This design was run with a modified .lib file in place of the original IHP SG13G2 PDK's. Gate delays, capacitances and power were changed (see the excerpt below), so these are not the results of the original IHP SG13G2. The PDK's .lef, .gds and wire RC files are unchanged.

File: src/rtl/hss_pkg.sv
// Package: hss_pkg
// Constants and types shared between the exp pipeline and the blocks that
// sit downstream of it.
//   DATA_W_DEF : default sample width (matches exp output_data)
//   SUM_W_DEF  : default running-sum width for normalisation denominators
//   sample_t   : one exp output sample
package hss_pkg;

  localparam int DATA_W_DEF = 16;
  localparam int SUM_W_DEF  = 32;

  typedef logic [DATA_W_DEF-1:0] sample_t;

endpackage : hss_pkg

File: src/rtl/exp_collect_sync_fifo.sv
// Module: sync_fifo
// Single-clock first-word-fall-through FIFO. rdata always shows the head
// entry; the caller is responsible for only pushing when there is room (or
// popping in the same cycle) and only popping when non-empty.
// Ports:
//   clk, rst_n    : clock, asynchronous active-low reset (clears storage too)
//   clr           : synchronous flush of pointers
//   push, wdata   : write strobe and data
//   pop           : advance head
//   rdata         : head entry (combinational)
//   full, empty   : occupancy flags
//   count         : occupancy 0..DEPTH
module sync_fifo
  import hss_pkg::*;
#(
  parameter int DATA_W = DATA_W_DEF,
  parameter int DEPTH  = 8
) (
  input  logic                     clk,
  input  logic                     rst_n,
  input  logic                     clr,
  input  logic                     push,
  input  logic [DATA_W-1:0]        wdata,
  input  logic                     pop,
  output logic [DATA_W-1:0]        rdata,
  output logic                     full,
  output logic                     empty,
  output logic [$clog2(DEPTH):0]   count
);

  localparam int AW = $clog2(DEPTH);

  // Pointers carry one extra wrap bit so full and empty are distinguishable.
  logic [AW:0]       wptr_q, wptr_d;
  logic [AW:0]       rptr_q, rptr_d;
  logic [DATA_W-1:0] mem_q [DEPTH];
  logic [DATA_W-1:0] mem_d [DEPTH];

  always_comb begin
    wptr_d = wptr_q;
    rptr_d = rptr_q;
    mem_d  = mem_q;
    if (clr) begin
      wptr_d = '0;
      rptr_d = '0;
    end else begin
      if (push) begin
        mem_d[wptr_q[AW-1:0]] = wdata;
        wptr_d = wptr_q + 1'b1;
      end
      if (pop) begin
        rptr_d = rptr_q + 1'b1;
      end
    end
  end

  always_ff @(posedge clk or negedge rst_n) begin
    if (!rst_n) begin
      wptr_q <= '0;
      rptr_q <= '0;
      for (int i = 0; i < DEPTH; i++) begin
        mem_q[i] <= '0;
      end
    end else begin
      wptr_q <= wptr_d;
      rptr_q <= rptr_d;
      mem_q  <= mem_d;
    end
  end

  assign rdata = mem_q[rptr_q[AW-1:0]];
  assign empty = (wptr_q == rptr_q);
  assign full  = (wptr_q[AW-1:0] == rptr_q[AW-1:0]) && (wptr_q[AW] != rptr_q[AW]);
  assign count = wptr_q - rptr_q;

endmodule : sync_fifo

File: src/rtl/exp_collect.sv
// Module: exp_collect
// Collects every sample strobed out of the exp unit into a FWFT FIFO and
// hands it to the consumer over valid/ready. Also keeps a saturating sum of
// accepted samples and a sticky flag for samples dropped on a full FIFO.
// Ports:
//   CLK, RST      : clock, asynchronous active-low reset
//   data_in       : sample from exp
//   write_enable  : sample strobe, one sample per high cycle
//   clear         : synchronous flush of FIFO, sum and overflow
//   out_data      : FIFO head, meaningful while out_valid
//   out_valid     : FIFO non-empty
//   out_ready     : consumer takes the head this cycle
//   count         : occupancy 0..DEPTH
//   sum           : saturating sum of accepted samples
//   overflow      : sticky, a strobed sample was dropped
module exp_collect
  import hss_pkg::*;
#(
  parameter int DATA_W = DATA_W_DEF,
  parameter int DEPTH  = 8,
  parameter int SUM_W  = SUM_W_DEF
) (
  input  logic                     CLK,
  input  logic                     RST,
  input  logic [DATA_W-1:0]        data_in,
  input  logic                     write_enable,
  input  logic                     clear,
  output logic [DATA_W-1:0]        out_data,
  output logic                     out_valid,
  input  logic                     out_ready,
  output logic [$clog2(DEPTH):0]   count,
  output logic [SUM_W-1:0]         sum,
  output logic                     overflow
);

  logic             fifo_full;
  logic             fifo_empty;
  logic             push;
  logic             pop;
  logic [SUM_W:0]   sum_wide;
  logic [SUM_W-1:0] sum_q, sum_d;
  logic             overflow_q, overflow_d;

  // Clear suppresses both sides of the handshake in its cycle.
  assign pop  = !fifo_empty && out_ready && !clear;
  // A pop in the same cycle frees a slot, so a full FIFO still accepts.
  assign push = write_enable && (!fifo_full || pop) && !clear;

  sync_fifo #(
    .DATA_W (DATA_W),
    .DEPTH  (DEPTH)
  ) u_fifo (
    .clk   (CLK),
    .rst_n (RST),
    .clr   (clear),
    .push  (push),
    .wdata (data_in),
    .pop   (pop),
    .rdata (out_data),
    .full  (fifo_full),
    .empty (fifo_empty),
    .count (count)
  );

  // One guard bit catches the carry out; on carry the sum pins to all ones.
  assign sum_wide = {1'b0, sum_q} + {{(SUM_W + 1 - DATA_W){1'b0}}, data_in};

  always_comb begin
    sum_d      = sum_q;
    overflow_d = overflow_q;
    if (clear) begin
      sum_d      = '0;
      overflow_d = 1'b0;
    end else begin
      if (push) begin
        sum_d = sum_wide[SUM_W] ? {SUM_W{1'b1}} : sum_wide[SUM_W-1:0];
      end
      if (write_enable && !push) begin
        overflow_d = 1'b1;
      end
    end
  end

  always_ff @(posedge CLK or negedge RST) begin
    if (!RST) begin
      sum_q      <= '0;
      overflow_q <= 1'b0;
    end else begin
      sum_q      <= sum_d;
      overflow_q <= overflow_d;
    end
  end

  assign out_valid = !fifo_empty;
  assign sum       = sum_q;
  assign overflow  = overflow_q;

endmodule : exp_collect

File: config.mk
export PLATFORM = ihp-sg13g2
export DESIGN_NAME = exp_collect
export DESIGN_NICKNAME = d
export VERILOG_FILES = /design/src/rtl/hss_pkg.sv /design/src/rtl/exp_collect_sync_fifo.sv /design/src/rtl/exp_collect.sv
export SDC_FILE = /design/constraint.sdc
export NUM_CORES = 1
export LEC_CHECK = 0
export ABC_CLOCK_PERIOD_IN_PS = 2200
export BUFFER_PORTS_ARGS = -buffer_cell sg13g2_buf_4
export CORE_MARGIN = 24
export CORE_UTILIZATION = 30
export DETAILED_ROUTE_END_ITERATION = 10
export LIB_FILES = /design/modified/sg13g2_stdcell_typ_1p20V_25C.lib
export PLACE_DENSITY = 0.45
export SLEW_MARGIN = 10
export SYNTH_ARGS = -nofsm -noshare
export SYNTH_HDL_FRONTEND = slang
export SYNTH_HIERARCHICAL = 1
export SYNTH_SLANG_ARGS = --single-unit
File: constraint.sdc
create_clock -name CLK -period 2.2 [get_ports CLK]
set_input_delay 0.22 -clock CLK [delete_from_list [all_inputs] [get_ports CLK]]
set_output_delay 0.22 -clock CLK [all_outputs]
set_load 0.005 [all_outputs]
File: ihp-sg13g2_excerpts/config.mk
# Excerpt of ihp-sg13g2/config.mk
# A value set with ?= is a default, which the design's own settings replace.
export DONT_USE_CELLS += \
sg13g2_lgcp_1 \
sg13g2_sighold \
sg13g2_slgcp_1 \
sg13g2_dfrbp_2
export CORE_MARGIN ?= 17.5
export PLACE_DENSITY ?= 0.65
export MIN_ROUTING_LAYER    ?= Metal2
export MAX_ROUTING_LAYER    ?= Metal5
File: ihp-sg13g2_excerpts/tech.lef
# Excerpt of ihp-sg13g2/lef/sg13g2_tech.lef
LAYER Metal2
  TYPE ROUTING ;
  DIRECTION VERTICAL ;
  PITCH 0.48 ;
  WIDTH 0.20 ;
END Metal2
LAYER Metal3
  TYPE ROUTING ;
  DIRECTION HORIZONTAL ;
  PITCH 0.42 ;
  WIDTH 0.20 ;
END Metal3
LAYER Metal4
  TYPE ROUTING ;
  DIRECTION VERTICAL ;
  PITCH 0.48 ;
  WIDTH 0.20 ;
END Metal4
LAYER Metal5
  TYPE ROUTING ;
  DIRECTION HORIZONTAL ;
  PITCH 0.42 ;
  WIDTH 0.20 ;
END Metal5
# Excerpt of ihp-sg13g2/lef/sg13g2_stdcell.lef
SITE CoreSite
  CLASS CORE ;
  SIZE 0.48 BY 3.78 ;
END CoreSite
File: ihp-sg13g2_excerpts/setRC.tcl
# Excerpt of ihp-sg13g2/setRC.tcl
# Resistance in kohm and capacitance in pF, per um of wire. Final timing uses extracted values instead.
set_layer_rc -layer Metal2 -resistance 2.53519E-03 -capacitance 1.69121E-04
set_layer_rc -layer Metal3 -resistance 1.54329E-03 -capacitance 1.82832E-04
set_layer_rc -layer Metal4 -resistance 6.31424E-04 -capacitance 1.66454E-04
set_layer_rc -layer Metal5 -resistance 6.84051E-04 -capacitance 8.57431E-05
set_wire_rc -signal -resistance 2.07259E-03 -capacitance 1.73072E-04
set_wire_rc -clock -resistance 2.48603E-03 -capacitance 1.44812E-04
File: ihp-sg13g2_excerpts/modified/cells.lib
/* modified .lib: these are not the original PDK's values */
/* An excerpt, not the whole library; the values are the modified ones that the flow read. It holds,
   for a selection of cell families, the type with the most total area after synthesis. Some cells
   of the worst setup path after synthesis are included. Some of that path's arcs have their delay
   table, with only the index points near the path's slews and loads. Of an arc's conditions, only
   those that set its delay on the path are kept. The other tables are samples, cut to their first
   index points. Other cells, attributes and tables are omitted. */
/* /design/modified/sg13g2_stdcell_typ_1p20V_25C.lib (modified) */
library (sg13g2_stdcell_typ_1p20V_25C) {
  delay_model : table_lookup;
  capacitive_load_unit (1,pf);
  leakage_power_unit : "1pW";
  time_unit : "1ns";
  voltage_unit : "1V";
  nom_voltage : 1.2;
  power_lut_template (POWER_7x7ds1) {
    variable_1 : input_transition_time;
    variable_2 : total_output_net_capacitance;
  }
  lu_table_template (TIMING_DELAY_7x7ds1) {
    variable_1 : input_net_transition;
    variable_2 : total_output_net_capacitance;
  }
  power_lut_template (passive_POWER_7x1ds1) {
    variable_1 : input_transition_time;
  }
  cell (sg13g2_a221oi_1) {
    area : 14.5152;
    cell_leakage_power : 82.0851;
    pin (Y) {
      direction : "output";
      function : "!((A1*A2)+(B1*B2)+C1)";
      timing () {
        related_pin : "A1";
        timing_sense : negative_unate;
        timing_type : combinational;
        cell_rise (TIMING_DELAY_7x7ds1) {
          index_1 ("0.0186, 0.0966");
          index_2 ("0.001, 0.0234");
          values ( \
            "0.074753, 0.215145", \
            "0.0945959, 0.23646" \
          );
        }
      }
    }
    pin (A1) {
      direction : "input";
      capacitance : 0.00264023;
      rise_capacitance : 0.00261771;
      fall_capacitance : 0.00266275;
    }
    pin (A2) {
      direction : "input";
      capacitance : 0.0026722;
      rise_capacitance : 0.00271518;
      fall_capacitance : 0.00262923;
    }
    pin (B1) {
      direction : "input";
      capacitance : 0.00260283;
      rise_capacitance : 0.00259543;
      fall_capacitance : 0.00261024;
    }
    pin (B2) {
      direction : "input";
      capacitance : 0.00268833;
      rise_capacitance : 0.00274587;
      fall_capacitance : 0.00263079;
    }
    pin (C1) {
      direction : "input";
      capacitance : 0.00254175;
      rise_capacitance : 0.0026107;
      fall_capacitance : 0.0024728;
    }
  }
  cell (sg13g2_and2_1) {
    area : 9.072;
    cell_leakage_power : 70.1811;
    pin (X) {
      direction : "output";
      function : "(A*B)";
      timing () {
        related_pin : "A";
        timing_sense : positive_unate;
        timing_type : combinational;
        cell_rise (TIMING_DELAY_7x7ds1) {
          index_1 ("0.0186, 0.0966");
          index_2 ("0.001, 0.0234");
          values ( \
            "0.0450823, 0.0918558", \
            "0.0669713, 0.114407" \
          );
        }
      }
    }
    pin (A) {
      direction : "input";
      capacitance : 0.00330533;
      rise_capacitance : 0.00330768;
      fall_capacitance : 0.00330296;
    }
    pin (B) {
      direction : "input";
      capacitance : 0.00329696;
      rise_capacitance : 0.00336635;
      fall_capacitance : 0.00322756;
    }
  }
  cell (sg13g2_buf_16) {
    area : 45.36;
    pin (X) {
      direction : "output";
      function : "A";
      timing () {
        related_pin : "A";
        timing_sense : positive_unate;
        timing_type : combinational;
        cell_rise (TIMING_DELAY_7x7ds1) {
          index_1 ("0.0186, 0.0966");
          index_2 ("0.001, 0.3744, 0.624");
          values ( \
            "0.0380593, 0.0883606, 0.118322", \
            "0.0636548, 0.114768, 0.144666" \
          );
        }
      }
    }
    pin (A) {
      direction : "input";
      capacitance : 0.0156859;
      rise_capacitance : 0.0159489;
      fall_capacitance : 0.0154229;
    }
  }
  cell (sg13g2_buf_8) {
    area : 23.5872;
    cell_leakage_power : 380.98;
    pin (X) {
      direction : "output";
      function : "A";
    }
    pin (A) {
      direction : "input";
      capacitance : 0.00788052;
      rise_capacitance : 0.00801214;
      fall_capacitance : 0.0077489;
    }
  }
  cell (sg13g2_dfrbpq_1) {
    area : 48.9888;
    cell_leakage_power : 224.627;
    pin (Q) {
      direction : "output";
      function : "IQ";
      timing () {
        related_pin : "CLK";
        timing_sense : non_unate;
        timing_type : rising_edge;
        cell_fall (TIMING_DELAY_7x7ds1) {
          index_1 ("0.0186, 0.0966");
          index_2 ("0.001, 0.0234");
          values ( \
            "0.124971, 0.169386", \
            "0.155434, 0.199951" \
          );
        }
      }
    }
    pin (CLK) {
      direction : "input";
      capacitance : 0.00293586;
      rise_capacitance : 0.00314751;
      fall_capacitance : 0.00268893;
      internal_power () {
        rise_power (passive_POWER_7x1ds1) {
          index_1 ("0.0186, 0.0966, 0.174");
          values ( \
            "0.00806416, 0.00778216, 0.00780144" \
          );
        }
      }
    }
    pin (D) {
      direction : "input";
      capacitance : 0.0015048;
      rise_capacitance : 0.0014941;
      fall_capacitance : 0.0015155;
    }
    pin (RESET_B) {
      direction : "input";
      capacitance : 0.00539186;
      rise_capacitance : 0.00540239;
      fall_capacitance : 0.00538308;
    }
    ff (IQ,IQN) {
      clear : "RESET_B'";
      clocked_on : "CLK";
      next_state : "D";
    }
  }
  cell (sg13g2_inv_1) {
    area : 5.4432;
    cell_leakage_power : 42.8422;
    pin (Y) {
      direction : "output";
      function : "!(A)";
      timing () {
        related_pin : "A";
        timing_sense : negative_unate;
        timing_type : combinational;
        cell_rise (TIMING_DELAY_7x7ds1) {
          index_1 ("0.0186, 0.0966, 0.174");
          index_2 ("0.001, 0.0234");
          values ( \
            "0.0187139, 0.0772562", \
            "0.0362484, 0.115915", \
            "0.045008, 0.146537" \
          );
        }
      }
    }
    pin (A) {
      direction : "input";
      capacitance : 0.0029248;
      rise_capacitance : 0.00297758;
      fall_capacitance : 0.00287202;
    }
  }
  cell (sg13g2_mux2_1) {
    area : 18.144;
    cell_leakage_power : 165.047;
    pin (X) {
      direction : "output";
      function : "(!S*A0)+(S*A1)";
      timing () {
        related_pin : "S";
        timing_sense : negative_unate;
        timing_type : combinational;
        when : "(A0 * !A1)";
        cell_fall (TIMING_DELAY_7x7ds1) {
          index_1 ("0.0186, 0.0966");
          index_2 ("0.001, 0.0234");
          values ( \
            "0.112272, 0.165794", \
            "0.139314, 0.192778" \
          );
        }
      }
      internal_power () {
        related_pin : "S";
        rise_power (POWER_7x7ds1) {
          index_1 ("0.0186, 0.0966");
          index_2 ("0.001, 0.0234, 0.039");
          values ( \
            "0.0120721, 0.0125783, 0.0126149", \
            "0.0119506, 0.0124312, 0.0125088" \
          );
        }
      }
    }
    pin (A0) {
      direction : "input";
      capacitance : 0.00336447;
      rise_capacitance : 0.00341584;
      fall_capacitance : 0.00331308;
    }
    pin (A1) {
      direction : "input";
      capacitance : 0.00349038;
      rise_capacitance : 0.00354155;
      fall_capacitance : 0.00343921;
    }
    pin (S) {
      direction : "input";
      capacitance : 0.00611088;
      rise_capacitance : 0.00616687;
      fall_capacitance : 0.00605488;
    }
  }
  cell (sg13g2_nand2b_2) {
    area : 14.5152;
    pin (Y) {
      direction : "output";
      function : "!(!A_N*B)";
      timing () {
        related_pin : "A_N";
        timing_sense : positive_unate;
        timing_type : combinational;
        cell_fall (TIMING_DELAY_7x7ds1) {
          index_1 ("0.0186, 0.0966");
          index_2 ("0.001, 0.0468");
          values ( \
            "0.0825293, 0.184468", \
            "0.119939, 0.222098" \
          );
        }
      }
    }
    pin (A_N) {
      direction : "input";
      capacitance : 0.00294757;
      rise_capacitance : 0.002991;
      fall_capacitance : 0.00290416;
    }
    pin (B) {
      direction : "input";
      capacitance : 0.00752498;
      rise_capacitance : 0.00764923;
      fall_capacitance : 0.00740074;
    }
  }
  cell (sg13g2_nand3_1) {
    area : 9.072;
    cell_leakage_power : 76.7226;
    pin (Y) {
      direction : "output";
      function : "!(A*B*C)";
    }
    pin (A) {
      direction : "input";
      capacitance : 0.00385889;
      rise_capacitance : 0.00390709;
      fall_capacitance : 0.00381069;
    }
    pin (B) {
      direction : "input";
      capacitance : 0.00403272;
      rise_capacitance : 0.00417398;
      fall_capacitance : 0.00389145;
    }
    pin (C) {
      direction : "input";
      capacitance : 0.00399209;
      rise_capacitance : 0.00415434;
      fall_capacitance : 0.00382984;
    }
  }
  cell (sg13g2_nor2_1) {
    area : 7.2576;
    cell_leakage_power : 63.8511;
    pin (Y) {
      direction : "output";
      function : "!(A+B)";
      timing () {
        related_pin : "B";
        timing_sense : negative_unate;
        timing_type : combinational;
        cell_rise (TIMING_DELAY_7x7ds1) {
          index_1 ("0.0186, 0.0966");
          index_2 ("0.0234, 0.039");
          values ( \
            "0.191388, 0.294094", \
            "0.231634, 0.334454" \
          );
        }
      }
      internal_power () {
        related_pin : "B";
        rise_power (POWER_7x7ds1) {
          index_1 ("0.0186, 0.0966");
          index_2 ("0.001, 0.0234, 0.039");
          values ( \
            "0.00283408, 0.00336417, 0.00336735", \
            "0.00272824, 0.0030428, 0.00308786" \
          );
        }
      }
    }
    pin (A) {
      direction : "input";
      capacitance : 0.00304068;
      rise_capacitance : 0.00301218;
      fall_capacitance : 0.00306918;
    }
    pin (B) {
      direction : "input";
      capacitance : 0.00291906;
      rise_capacitance : 0.00299277;
      fall_capacitance : 0.00284534;
    }
  }
  cell (sg13g2_o21ai_1) {
    area : 9.072;
    cell_leakage_power : 54.4552;
    pin (Y) {
      direction : "output";
      function : "!((A1+A2)*B1)";
      timing () {
        related_pin : "A1";
        timing_sense : negative_unate;
        timing_type : combinational;
        cell_rise (TIMING_DELAY_7x7ds1) {
          index_1 ("0.0186, 0.0966");
          index_2 ("0.001, 0.0234");
          values ( \
            "0.0414417, 0.138649", \
            "0.0591159, 0.15874" \
          );
        }
      }
    }
    pin (A1) {
      direction : "input";
      capacitance : 0.00424815;
      rise_capacitance : 0.00436487;
      fall_capacitance : 0.00413144;
    }
    pin (A2) {
      direction : "input";
      capacitance : 0.00420916;
      rise_capacitance : 0.0044447;
      fall_capacitance : 0.00397361;
    }
    pin (B1) {
      direction : "input";
      capacitance : 0.00404413;
      rise_capacitance : 0.00415752;
      fall_capacitance : 0.00393075;
    }
  }
  cell (sg13g2_or2_1) {
    area : 9.072;
    cell_leakage_power : 55.1496;
    pin (X) {
      direction : "output";
      function : "(A+B)";
      timing () {
        related_pin : "B";
        timing_sense : positive_unate;
        timing_type : combinational;
        cell_fall (TIMING_DELAY_7x7ds1) {
          index_1 ("0.0186, 0.0966, 0.174");
          index_2 ("0.001, 0.0234");
          values ( \
            "0.0602114, 0.105556", \
            "0.0825839, 0.128535", \
            "0.0984515, 0.145463" \
          );
        }
      }
    }
    pin (A) {
      direction : "input";
      capacitance : 0.00222187;
      rise_capacitance : 0.00221337;
      fall_capacitance : 0.00223037;
    }
    pin (B) {
      direction : "input";
      capacitance : 0.00206741;
      rise_capacitance : 0.00211406;
      fall_capacitance : 0.00202074;
    }
  }
  cell (sg13g2_xnor2_1) {
    area : 14.5152;
    cell_leakage_power : 132.442;
    pin (Y) {
      direction : "output";
      function : "!(A^B)";
      timing () {
        related_pin : "A";
        timing_sense : non_unate;
        timing_type : combinational;
        cell_rise (TIMING_DELAY_7x7ds1) {
          index_1 ("0.0186, 0.0966, 0.174");
          index_2 ("0.001, 0.0234, 0.039");
          values ( \
            "0.0500444, 0.171502, 0.254239", \
            "0.0753828, 0.201096, 0.284169", \
            "0.0911234, 0.226658, 0.310448" \
          );
        }
      }
    }
    pin (A) {
      direction : "input";
      capacitance : 0.00680237;
      rise_capacitance : 0.00684253;
      fall_capacitance : 0.00676221;
    }
    pin (B) {
      direction : "input";
      capacitance : 0.00615686;
      rise_capacitance : 0.00618263;
      fall_capacitance : 0.00613108;
    }
  }
}
(results with the modified .lib)
Word level (Yosys, flattened, before mapping)
Cells that the tools add are included.
- register bits after elaboration: 169
- input bits: 21
- output and inout port bits: 54
- logic and storage cells: 56
- add/subtract/negate cells: 4
- magnitude comparators: 3
- equality and inequality tests: 3
- muxes and demuxes: 15
- bitwise gates (word level): 3
- reduce and logical (&&, ||, !) cells: 16
- operator list (kind ; count):
    $bwmux 128 ; 1
    $mux 32 ; 3
    $bmux 16 s3 ; 1
    $demux 16 s3 ; 1
    $mux 16 ; 3
    $add 32x16->33 ; 1
    $mux 4 ; 4
    $add 4x1->4 const B ; 2
    $ge 4x4->1 const B ; 2
    $not 3->4 ; 2
    $logic_and 1x1->1 ; 7
    $reduce_bool 2->1 ; 3
    $eq 4x4->1 ; 1
    $logic_not 1->1 ; 4
    $lt 4x1->1 const B ; 1
    $sub 4x4->4 ; 1
    $eq 3x3->1 ; 1
    $mux 1 ; 2
    $reduce_and 2->1 ; 1
    $logic_or 1x1->1 ; 1
    $ne 1x1->1 ; 1
    $not 1->1 ; 1

Longest topological paths before layout
- depth after elaboration: 11
- mapped depth: 17
- gate-level depth less buffers: 12

Cells and area by module
The synthesis kept the hierarchy.
- by module, submodules not included (module ; times used ; cells an instance ; area an instance (um^2) ; seq. area each (um^2)):
    sync_fifo ; 1 ; 421 ; 11866.2 ; 6662.5
    exp_collect ; 1 ; 321 ; 4477.8 ; 1616.6

Least setup slack after synthesis
No wires, ideal clock.
- path kind: register to register
- start point: register u_fifo.wptr_q[0]
- end point: register u_fifo/mem_q[101] (netlist name)
- library setup time: 97 ps
- arrival time: 1672 ps
- required time: 2103 ps
- slack: 431 ps
- stages on the path, launching flop included: 18
- buffers on the path: 5
- period minus slack after synthesis: 1769 ps
- path through: dfrbpq_1 buf_16 nand2b_2 nand4_1 nor2_1 inv_1 nand2_1 nand2_1 nand2_1 buf_1 nor2_1 nand2_2 or2_1 buf_4 nor3_2 buf_8 buf_16 mux2_1
- word-level cells in the longest chain between the ends: 8
- elaborated cells on any way between the ends: 18
- those cells by class: order compare: 2; eq/ne: 2; mux: 3; bitwise: 1; reduce/logical: 10
- ends and longest elaborated chain (what ; RTL line ; RTL):
    from (decl) ; exp_collect_sync_fifo.sv:34 ; logic [AW:0] wptr_q, wptr_d;
    from (signal assigned) ; exp_collect_sync_fifo.sv:65 ; wptr_q <= wptr_d;
    $eq 4x4->1 ; exp_collect_sync_fifo.sv:72 ; assign empty = (wptr_q == rptr_q);
    via fifo_empty ; exp_collect.sv:37 ; logic fifo_empty;
    $logic_not 1->1 ; n/a ;
    via out_valid ; exp_collect.sv:29 ; output logic out_valid,
    $logic_and 1x1->1 (2 in a row) ; exp_collect.sv:45 ; assign pop = !fifo_empty && out_ready && !clear;
    $logic_or 1x1->1 ; exp_collect.sv:47 ; assign push = write_enable && (!fifo_full || pop) && !clear;
    $logic_and 1x1->1 (2 in a row) ; exp_collect.sv:47 ;
    via push ; exp_collect.sv:38 ; logic push;
    $reduce_and 2->1 (no line) ; n/a ;
    to (signal assigned) ; exp_collect_sync_fifo.sv:67 ; mem_q <= mem_d;
    to (decl) ; exp_collect_sync_fifo.sv:36 ; logic [DATA_W-1:0] mem_q [DEPTH];
The timed path passes the listed nets, and every way through them passes these cells.
A chain may end at the register's enable or synchronous reset.

Worst setup path in the final report
- start point: register u_fifo.rptr_q[0]
- end point: output port out_data[9]
- word-level cells in the longest chain between the ends: 4
- ends and longest elaborated chain (what ; RTL line ; RTL):
    from (decl) ; exp_collect_sync_fifo.sv:35 ; logic [AW:0] rptr_q, rptr_d;
    from (signal assigned) ; exp_collect_sync_fifo.sv:66 ; rptr_q <= rptr_d;
    $not 3->4 (not written as such) ; exp_collect_sync_fifo.sv:71 ; assign rdata = mem_q[rptr_q[AW-1:0]];
    $bmux 16 s3 ; exp_collect_sync_fifo.sv:71 ;
    $mux 16 (not written as such) (2 in a row) ; exp_collect_sync_fifo.sv:71 ;
    to (decl) ; exp_collect.sv:28 ; output logic [DATA_W-1:0] out_data,
No other way between the ends. The select of a mux whose other input is x is not followed.

Use of the excerpt's cells after synthesis
- cells by type (cell type ; count ; area (um^2)):
    dfrbpq_1 ; 169 ; 8279.1
    mux2_1 ; 152 ; 2757.9
    nor2_1 ; 41 ; 297.6
    o21ai_1 ; 32 ; 290.3
    xnor2_1 ; 20 ; 290.3
    buf_8 ; 12 ; 283.0
    a221oi_1 ; 19 ; 275.8
    and2_1 ; 19 ; 172.4
    nand3_1 ; 17 ; 154.2
    buf_16 ; 3 ; 136.1
    inv_1 ; 24 ; 130.6
    or2_1 ; 12 ; 108.9
    nand2b_2 ; 1 ; 14.5
    types not in the excerpt (23) ; 221 ; 3153.3
    all cells ; 742 ; 16344.0

Cell delays on the worst setup path before layout
No wires, ideal clock.
- path kind: register to register
- clock arrival at the launching flip-flop: 0.0000 ns
- arcs (cell type ; arc ; edges ; slew at the input (ns) ; output load (pF) ; arc delay (ns)):
    dfrbpq_1 ; CLK -> Q ; rise -> fall ; 0.0000 ; 0.0154 ; 0.1463
    buf_16 ; A -> X ; fall -> fall ; 0.0452 ; 0.0299 ; 0.0550
    nand2b_2 ; A_N -> Y ; fall -> fall ; 0.0153 ; 0.0292 ; 0.1438
    nand4_1 ; A -> Y ; fall -> rise ; 0.0999 ; 0.0060 ; 0.0700
    nor2_1 ; B -> Y ; rise -> fall ; 0.0572 ; 0.0029 ; 0.0431
    inv_1 ; A -> Y ; fall -> rise ; 0.0444 ; 0.0089 ; 0.0477
    nand2_1 ; A -> Y ; rise -> fall ; 0.0442 ; 0.0105 ; 0.0785
    nand2_1 ; B -> Y ; fall -> rise ; 0.0726 ; 0.0075 ; 0.0651
    nand2_1 ; B -> Y ; rise -> fall ; 0.0524 ; 0.0138 ; 0.0999
    buf_1 ; A -> X ; fall -> fall ; 0.0887 ; 0.0277 ; 0.1008
    nor2_1 ; B -> Y ; fall -> rise ; 0.0632 ; 0.0262 ; 0.2332
    nand2_2 ; A -> Y ; rise -> fall ; 0.2635 ; 0.0145 ; 0.1170
    or2_1 ; B -> X ; fall -> fall ; 0.0910 ; 0.0033 ; 0.0856
    buf_4 ; A -> X ; fall -> fall ; 0.0210 ; 0.0226 ; 0.0534
    nor3_2 ; C -> Y ; fall -> rise ; 0.0219 ; 0.0080 ; 0.0901
    buf_8 ; A -> X ; rise -> rise ; 0.1000 ; 0.0530 ; 0.0785
    buf_16 ; A -> X ; rise -> rise ; 0.0290 ; 0.0617 ; 0.0496
    mux2_1 ; S -> X ; rise -> fall ; 0.0202 ; 0.0015 ; 0.1140
- arrival time: 1.6716 ns
- required time: 2.1029 ns
- slack: 0.4313 ns

(results with the modified .lib)
==> flow_summary.ini <==
[clock_tree]
post-cts-setup-buffers = 0
cts_num_sinks = 169
cts_max_level = 5
cts_resized = 0
clk_pin_slew_worst_paths_ps = 20
tritoncts = done
clkLatencyLatePin_ps = 230
cts_root_buf = buf_8
holdBufCountCts = 0
cts.path.max_buffers = 3
numCtsBuffers = 49

[synth]
synthMuxAreaShare_pct = 24.3
synth_fp_nets = 763
yosys.area_share.simple_pct = 10.4
synth-seq-area-share_pct = 50.7
yosysWarnings = 4
synth_comb_area_leader = multiplexers
synth_cell_types = 36
yosys.area_share.xor_xnor_pct = 2.66
synth-seq-cells = 169
synth-compound-area-share_pct = 6.00
synthCells = 742
avgSynthCellArea_sq_um = 22.0
synth_area_sq_um = 16300
synth_ff_type = dfrbpq_1

[sta]
drv_slew = 0
max_freq_ghz = 0.514
tightest_slew_ps = 353
min_period_over_period_pct = 88.4
drv_fanout = 1
finalSetupViolations = 0
setup_tns_ps = 0
fin_skew_ps = 3.86
period_needed_ps = 1940
fin_hold_ws_ps = 141
max_slew_margin_pct = 85.9
hold_viol = 0
grt_setup_unrepaired = no
fin_ws_ps = 255

[worst_setup_path]
rrSetupSlack_ps = 290
cp.required_ps = 1980
path_class = register to output pin
cp-start-kind = register
cp_max_fo = 8
cp-end-kind = output pin
arrival_ps = 1720

[drt]
drtAntennaViolNets = 0
num_vias = 6191
wl_metal2_mm = 18.0
drtIter0Drc = 255
wl_per_cell_um = 38.3
metal3_length_mm = 16.5
dr.max_layer_used = Metal4
firstDrtPassIters = 4
totalWireLength_mm = 35.0
via_per_inst = 6.77
wl_metal4_um = 513
drc_errors = 0

[global_route]
antenna_found_initial = 0
grt_first_pass_wirelength_mm = 52.9
grt_start_max_net_pins = 17
grt.overflow.total = 0
grt_pass1_vias = 6754
track_usage_pct = 5.82

[floorplan]
taps = 0
die_h_um = 281
num_io_pins = 75
die-area_sq_um = 79200
rows = 61
core-area_sq_um = 53800
die_w_um = 281
initial_core_util_pct = 30.4

[run]
cap_violations = 0

[outcome]
status = finished, violations left
violations = max-fanout violations

[placed_design]
hpwl_mm = 26.4
port_buffers = 74
gp_congestion = 0.518
dpl_cell_area_sq_um = 17400
place_ws_ps = 250

[finish]
fillers = 3334
design_area_sq_um = 18900
drive_gt1_share_pct = 16.3
areaGrowthSynthToFinish_pct = 15.7
antenna_cells = 0
nets = 928

[power]
p_per_area_nw_per_um2 = 388
ir_drop_uv = 3890
leakagePower_nw = 1150

[hold_path]
hp-class = primary input to register
## sequential cells by signal, summed over array words and instances, names as in the netlist
register       cells
u_fifo/wptr_q      4
overflow           1
sum               32
u_fifo/mem_q     128
u_fifo/rptr_q      4
## per-layer routing
layer / vias up / GRT usage (%)
Metal3: 94 / 10.1
Metal4: 0 / 0.0962
Metal1: 3163 / -
Metal2: 2934 / 13.4
Metal5: - / 0
## stage by stage
| stage | power [W] | cells | util (%) |
|---|---|---|---|
| 2_1_floorplan | 0.00401 | 742 | - |
| 3_5_place_dp | 0.00437 | 856 | 32.3 |
| 3_3_place_gp | 0.00435 | 856 | 32.3 |
| 4_1_cts | 0.00740 | 914 | 35.1 |
| 6_report | 0.00733 | 914 | 35.1 |
| 5_1_grt | 0.00762 | 914 | 35.1 |
## kinds of logic after synthesis
| kind of cell | Yosys count |
|---|---|
| mux | 184 |
| simple gates | 182 |
| flops | 169 |
| compound gates | 92 |
| buf+inv | 85 |
| xor+xnor | 30 |
## cells in the mapped netlist, drive strengths merged, types with 10 or more instances
| master | count | area [sq um] |
|---|---|---|
| buf | 60 | 833 |
| mux4 | 32 | 1220 |
| a21o | 10 | 127 |
| nand3 | 17 | 154 |
| o21ai | 32 | 290 |
| a21oi | 27 | 245 |
| nand2 | 23 | 174 |
| xnor2 | 20 | 290 |
| xor2 | 10 | 145 |
| or2 | 12 | 109 |
| nor2 | 52 | 417 |
| nor3 | 20 | 203 |
| dfrbpq | 169 | 8280 |
| and2 | 19 | 172 |
| inv | 25 | 138 |
| mux2 | 152 | 2760 |
| a221oi | 19 | 276 |
## layout by cell type, fill, tap and decap left out, types with 2 or more instances in the layout
cell	count
nand4_1	4
or3_1	2
o21ai_1	32
nor4_2	2
buf_2	4
or2_1	12
nand2b_1	6
xor2_1	10
nor3_1	17
a21o_1	10
nor2b_1	7
dfrbpq_1	169
nand3_1	17
xnor2_1	20
inv_1	33
buf_1	94
nand2_1	21
nand2_2	2
nor2_1	41
a21oi_1	27
nor2_2	11
and3_1	7
buf_8	35
a221oi_1	19
and2_1	19
mux4_1	32
mux2_1	152
and4_1	7
nor4_1	2
buf_16	16
buf_4	74
a22oi_1	4
nor3_2	3
## path summary, 6_finish.rpt
kind / startpoint / endpoint / depth (start not counted)
worst max-delay path: u_fifo/rptr_q[0] / out_data[9] / 7
worst min-delay path: write_enable / overflow / 3
worst max register to register: sum[6] / sum[27] / 12
worst min register to register: overflow / overflow / 2
max in group asynchronous: RST / u_fifo/mem_q[90] / 5
min in group asynchronous: RST / u_fifo/rptr_q[3] / 2
## worst max-delay path, cell delays in order, from the launching register on
cell and delay (ps):
dfrbpq_1 170, buf_1 210, buf_1 200, buf_1 290, buf_1 230, mux4_1 230, mux2_1 110, buf_4 60
## power breakdown
group	total (W)	switching (W)	internal (W)
registers	0.00341	0.000123	0.00329
logic	0.000921	0.000371	0.000550
clock network	0.00300	0.00103	0.00197
## final cells by class
cell class                      count  area (sq um)  share of cell area [%]
Sequential cell                   169          8280                    43.8
Multi-Input combinational cell    488          7090                    37.5
Timing Repair Buffer              174          1840                    9.73
Clock buffer                       49          1500                    7.96
Inverter                           25           138                   0.729
Clock inverter                      9          49.0                   0.259
(Power assumes the default switching activity.)
